==> src/rtl/sort_engine.sv <==
// Frame sorter: loads up to DEPTH words, sorts them with odd-even transposition,
// then streams the N real words out in ascending or descending order.
module sort_engine #(
    parameter int unsigned WIDTH = 8,
    parameter int unsigned DEPTH = 60
) (
    input  logic             clk,
    input  logic             rst,
    input  logic             mode,
    input  logic             in_valid,
    input  logic [WIDTH-1:0] in_data,
    input  logic             in_last,
    output logic             in_ready,
    output logic             out_valid,
    output logic [WIDTH-1:0] out_data,
    output logic             out_last,
    input  logic             out_ready,
    output logic             busy
);

    localparam int unsigned IW = $clog2(DEPTH);
    localparam int unsigned SW = $clog2(DEPTH + 1);

    typedef enum logic [1:0] {LOAD, SORT, OUT} state_t;

    state_t           state_q, state_d;
    logic [WIDTH-1:0] mem_q [DEPTH];
    logic [WIDTH-1:0] mem_d [DEPTH];
    logic [IW-1:0]    cnt_q, cnt_d;
    logic [IW-1:0]    last_q, last_d;
    logic [IW-1:0]    rd_q, rd_d;
    logic [SW-1:0]    step_q, step_d;
    logic             mode_q, mode_d;
    logic             accept;
    logic             pair_odd;
    logic             swap;

    assign in_ready  = (state_q == LOAD) && !rst;
    assign accept    = in_valid && in_ready;
    assign out_valid = (state_q == OUT);
    assign out_data  = out_valid ? mem_q[rd_q] : '0;
    assign out_last  = out_valid && (rd_q == last_q);
    assign busy      = (state_q != LOAD);

    // Step 0 of SORT pads; step s>0 runs transposition phase s-1.
    assign pair_odd = ~step_q[0];

    always_comb begin
        state_d = state_q;
        mem_d   = mem_q;
        cnt_d   = cnt_q;
        last_d  = last_q;
        rd_d    = rd_q;
        step_d  = step_q;
        mode_d  = mode_q;
        swap    = 1'b0;
        unique case (state_q)
            LOAD: begin
                if (accept) begin
                    mem_d[cnt_q] = in_data;
                    if (cnt_q == '0) mode_d = mode;
                    if (in_last || (cnt_q == IW'(DEPTH - 1))) begin
                        last_d  = cnt_q;
                        cnt_d   = '0;
                        step_d  = '0;
                        state_d = SORT;
                    end else begin
                        cnt_d = cnt_q + IW'(1);
                    end
                end
            end
            SORT: begin
                if (step_q == '0) begin
                    // Padding sinks to the tail so only real words reach indices 0..N-1.
                    for (int i = 0; i < int'(DEPTH); i++) begin
                        if (i > int'(last_q)) mem_d[i] = mode_q ? '0 : '1;
                    end
                end else begin
                    for (int i = 0; i < int'(DEPTH) - 1; i++) begin
                        swap = mode_q ? (mem_q[i] < mem_q[i+1]) : (mem_q[i] > mem_q[i+1]);
                        if ((i[0] == pair_odd) && swap) begin
                            mem_d[i]   = mem_q[i+1];
                            mem_d[i+1] = mem_q[i];
                        end
                    end
                end
                step_d = step_q + SW'(1);
                if (step_q == SW'(DEPTH)) begin
                    state_d = OUT;
                    rd_d    = '0;
                end
            end
            OUT: begin
                if (out_ready) begin
                    if (rd_q == last_q) begin
                        state_d = LOAD;
                        rd_d    = '0;
                        cnt_d   = '0;
                    end else begin
                        rd_d = rd_q + IW'(1);
                    end
                end
            end
            default: state_d = LOAD;
        endcase
    end

    always_ff @(posedge clk or posedge rst) begin
        if (rst) begin
            state_q <= LOAD;
            cnt_q   <= '0;
            last_q  <= '0;
            rd_q    <= '0;
            step_q  <= '0;
            mode_q  <= 1'b0;
            for (int i = 0; i < int'(DEPTH); i++) mem_q[i] <= '0;
        end else begin
            state_q <= state_d;
            cnt_q   <= cnt_d;
            last_q  <= last_d;
            rd_q    <= rd_d;
            step_q  <= step_d;
            mode_q  <= mode_d;
            for (int i = 0; i < int'(DEPTH); i++) mem_q[i] <= mem_d[i];
        end
    end

endmodule
==> config.mk <==
export PLATFORM = ihp-sg13g2
export DESIGN_NAME = sort_engine
export DESIGN_NICKNAME = d
export VERILOG_FILES = /design/src/rtl/sort_engine.sv
export SDC_FILE = /design/constraint.sdc
export NUM_CORES = 2
export LEC_CHECK = 0
export BUFFER_PORTS_ARGS = -buffer_cell sg13g2_buf_1
export CAP_MARGIN = 40
export CORE_UTILIZATION = 35
export DETAILED_ROUTE_END_ITERATION = 6
export SLEW_MARGIN = 10
export SYNTH_ARGS = -nofsm -noshare
export SYNTH_HDL_FRONTEND = slang
export SYNTH_SLANG_ARGS = --single-unit
==> constraint.sdc <==
create_clock -name clk -period 32 [get_ports clk]
set_clock_uncertainty 0.15 [all_clocks]
set_input_delay 9.6 -clock clk [delete_from_list [all_inputs] [get_ports clk]]
set_output_delay 9.6 -clock clk [all_outputs]
set_load 0.01 [all_outputs]
Word-level counts from Yosys, hierarchy flattened. Index checks and enable logic that the tools add are counted.

Register bits after elaboration: 507. Bits of input ports: 14. Output and inout bits: 12. Logic and storage cells: 817.

$add $sub $neg: 3. Order comparisons: 180. Equality and inequality tests: 130. Mux-type cells: 297. Bitwise gates (word level): 3. Reduce and logical (&&, ||, !) cells: 138.

Operators by type and width (count): two-way mux 16 bit (149); one-hot mux 480 bit (2 select lines) (1); two-way mux 8 bit (65); bitwise mux 480 bit (1); two-way mux 480 bit (1); > comparator 8 bit (59); less-than comparator 8 bit (59); two-way mux 472 bit (1); AND reduction 4 bit (61); != test 4 bit (second input constant) (58); != test 3 bit (second input constant) (60); > comparator 6 bit (first input constant) (28); > comparator 5 x 6 -> 1 bit (first input constant) (16); logical AND 1 bit (63); two-way mux 1 bit (59); two-way mux 6 bit (9); binary-select mux 8 bit (select 6 bit) (1); demux 8 bit (select 6 bit) (1); > comparator 4 x 6 -> 1 bit (first input constant) (8); one-hot mux 6 bit (2 select lines) (3); > comparator 3 x 6 -> 1 bit (first input constant) (4); adder 6 x 1 -> 6 bit (second input constant) (3); greater-or-equal comparator 7 bit (second input constant) (2); inverter 6 -> 7 bit (2); 19 further kinds (37).

Longest topological paths before layout.
Depth in word-level cells: 154. Gate-level depth with buffers: 15. Gate-level depth less buffers: 9.

Worst setup path after synthesis. No wires, ideal clock.

Kind: input -> output. Start: input port rst. End: output port in_ready. Data arrival time: 9.688 ns. Data required time: 22.250 ns. Setup slack: 12.562 ns. Stages on the path: 1. Path buffers: 0. Path through: nor2_1.

Longest elaborated chain between the ends: 2.

Ends and longest elaborated chain: start, declared (line 8) `input logic rst,`; logical NOT 1 bit (no line); logical AND 1 bit (line 38) `assign in_ready = (state_q == LOAD) && !rst;`; end, declared (line 13) `output logic in_ready,`.

Every way passes these cells.

Final worst setup path. Same ends and word-level chain as after synthesis.

==> results by group <==
Hold path
  – Hold crit path type: flop to flop
  – Hold depth: 1

Pwr
  – Leakage power: 11140 nW
  – PwrDens: 55.05 nW/µm²
  – Worst ir drop on vdd: 2791 µV
  – Total power: 4.919 mW

GRT
  – Global route overflow: 0
  – GR Util All Layers: 10.90%
  – Largest net degree at the start of global routing: 17
  – Vias in the first global route: 46620
  – Busiest grt layer: Metal2
  – First-pass GRT wire length: 374800 µm
  – Metal3 Use GR: 17.88%
  – Global-route track usage on Metal4: 1.578%
  – Metal2 GRT Util: 24.66%
  – Initial antenna violation count: 1

Floorplan
  – Initial cell density of the core: 35.14%
  – Die height: 546.8 µm
  – I/O pins: 26
  – DIE WIDTH: 546.8 µm
  – Die Area: 299000 µm²
  – Core box area: 260900 µm²
  – Tap cells: 0
  – FP Rows: 135

Routing
  – Drt pass-1 iters: 5
  – Initial DRC count: 5362
  – DR WL/cell: 41.45 µm
  – Vias: 49870
  – WL final: 260700 µm
  – Average vias per placed instance: 7.930
  – # DRC: 0
  – Routed Antenna Nets: 0

Critical path
  – CP peak stage delay: 0.12 ns
  – Worst Setup Path Type: input port to output port
  – Slowest CP cell: buf_1
  – CP most frequent cell: buf_1
  – Worst-path maximum fanout: 2
  – Element type at the critical path start: input port
  – Reg2Reg Depth: 12
  – CP required: 22.25 ns
  – Worst Setup End Kind: output port
  – Critical path cell sequence: buf_1 > nor2_1 > buf_1
  – CP arrival: 9.87 ns

Synth
  – Syn_nets: 6489
  – Seq/Total Area, Yosys: 27.09%
  – Yosys cell types: 40
  – Flops & latches, synth: 507
  – YS warnings: 1
  – Post-synth top flop: dfrbpq_1
  – Cell area after synthesis: 91670 µm²
  – Cell count after synthesis: 6475
  – Synth Area per Inst: 14.16 µm²

Timing
  – Worst slew pin tran: 1.281 ns
  – RSZ-0062 raised after global routing: false
  – TNS Setup: 0 ns
  – Max-fanout violation count: 1
  – Slew headroom: 48.92%
  – Count of final setup violators: 0
  – Hold_ws: 0.2105 ns
  – Final Cycle Share: 61.31%
  – FMAX: 50.97 MHz
  – Slew Limit Fails: 0
  – Final Hold Viols: 0
  – Min cycle time layout: 19.62 ns

Final layout
  – Ant. Diodes: 0
  – Most common cell after layout, fill and taps aside: buf_1
  – Most frequent cells in the layout: 777 x buf_1, 699 x o21ai_1, 609 x nand2_1
  – Final nets: 6304
  – Share of layout cells above drive strength 1: 1.876%
  – Layout area overhead: -2.531%

CTS
  – Clk buf depth: 3
  – Sink Count: 507
  – Hold_buf cts: 0
  – Worst-Skew Late Latency: 0.35 ns
  – CTS tree: built
  – Post-CTS Setup Bufs: 0
  – H-tree Lvls: 4
  – CTS clk-pin slew, worst paths: 0.02 ns
  – Clock root cell: buf_16
  – Resized Gates After CTS: 0
  – TritonCTS buffer count: 81

Run
  – Max-Cap Viols: 0

Placement
  – Routability congestion estimate: 0.5664
  – I/O Buffers: 25
  – DP HPWL: 200500 µm

Outcome
  – Failing checks: fanout limit
  – Outcome: finished, violations left
==> metal layers <==
metal | vias to the layer above | wire length (µm)
Metal5 | - | 2227
Metal2 | 23660 | 112000
Metal3 | 3355 | 117400
Metal1 | 22660 | -
Metal4 | 207 | 29040
==> critical path: cells and delay by family <==
kind / cells / cell delay, ns
AND/OR/NAND/NOR: 1 / 0.08
buffers and inverters: 2 / 0.19
==> synthesized netlist by cell type (4+ instances only) <==
master    count  area share [%]
o21ai_1     699             6.9
nand2_1     609             4.8
dfrbpq_1    507              27
buf_2       487             4.8
mux2_1      446             8.8
a221oi_1    439             7.0
nor2_1      344             2.7
a21oi_1     335             3.3
nand2b_1    314             3.1
nor2b_1     302             3.0
buf_4       261             4.1
inv_1       232             1.4
buf_1       227             1.8
a21o_1      215             3.0
xor2_1      136             2.2
xnor2_1     126             2.0
mux4_1      121             5.0
nand3_1      87            0.86
nor3_1       84            0.83
a22oi_1      79            0.93
nor4_1       68            0.81
and2_1       67            0.66
buf_8        62             1.6
nand4_1      56            0.67
or2_1        50            0.49
and3_1       22            0.30
and4_1       18            0.29
nand3b_1     14            0.19
or4_1        13            0.21
or3_1        11            0.15
nor4_2        9            0.21
buf_16        8            0.40
a21oi_2       5           0.079
nand2_2       5           0.059
inv_2         4           0.032
nor2_2        4           0.048
==> final cells by class <==
cell class	instances	area, µm²
fill	16910	171500
timing repair buffer	777	5639
clock buffer	82	3720
inverter	236	1292
sequential	507	24840
multi-input combinational	4687	53870
==> final timing paths <==
path	from	end	slack (ns)
worst max-delay path	rst	in_ready	12.38
worst min-delay path	mem_q[235]	mem_q[235]	0.21
worst max register to register	step_q[0]	mem_q[275]	27.96
worst min register to register	mem_q[235]	mem_q[235]	0.21
max in group asynchronous	rst	mem_q[283]	20.14
min in group asynchronous	rst	mem_q[126]	9.59
==> power breakdown <==
part	internal [mW]	switching (mW)	total [mW]
Combinational	1.32	1.64	2.96
Clock	0.373	0.215	0.597
Sequential	1.14	0.224	1.36
Total	2.83	2.08	4.92
==> cells by family (layout without fill, tap and decap cells) <==
logic type	Yosys count	count (layout)	share of synthesized area, %
flip-flops	507	507	27.09
multiplexers	568	568	13.88
AND/OR/NAND/NOR	2085	2085	19.55
XOR/XNOR	262	262	4.148
buffers and inverters	1281	1095	14.15
AO/OA/AOI/OAI	1772	1772	21.18
==> registers in the layout, summed over array words and instances (netlist names) <==
| signal | count |
|---|---|
| state_q | 2 |
| last_q | 6 |
| cnt_q | 6 |
| mode_q | 1 |
| mem_q | 480 |
| step_q | 6 |
| rd_q | 6 |
==> through the flow <==
step | util [%] | setup WS, ns | std cells | cell area, µm²
4_1_cts | 34.25 | 12.37 | 6289 | 89350
3_5_place_dp | 32.83 | 12.37 | 6207 | 85630
2_1_floorplan | - | 12.56 | 6475 | 91670
3_3_place_gp | 32.83 | 12.33 | 6207 | 85630
6_report | 34.25 | 12.38 | 6289 | 89350
5_1_grt | 34.25 | 12.36 | 6289 | 89350
No activity file was read; power rests on OpenSTA's default activity.
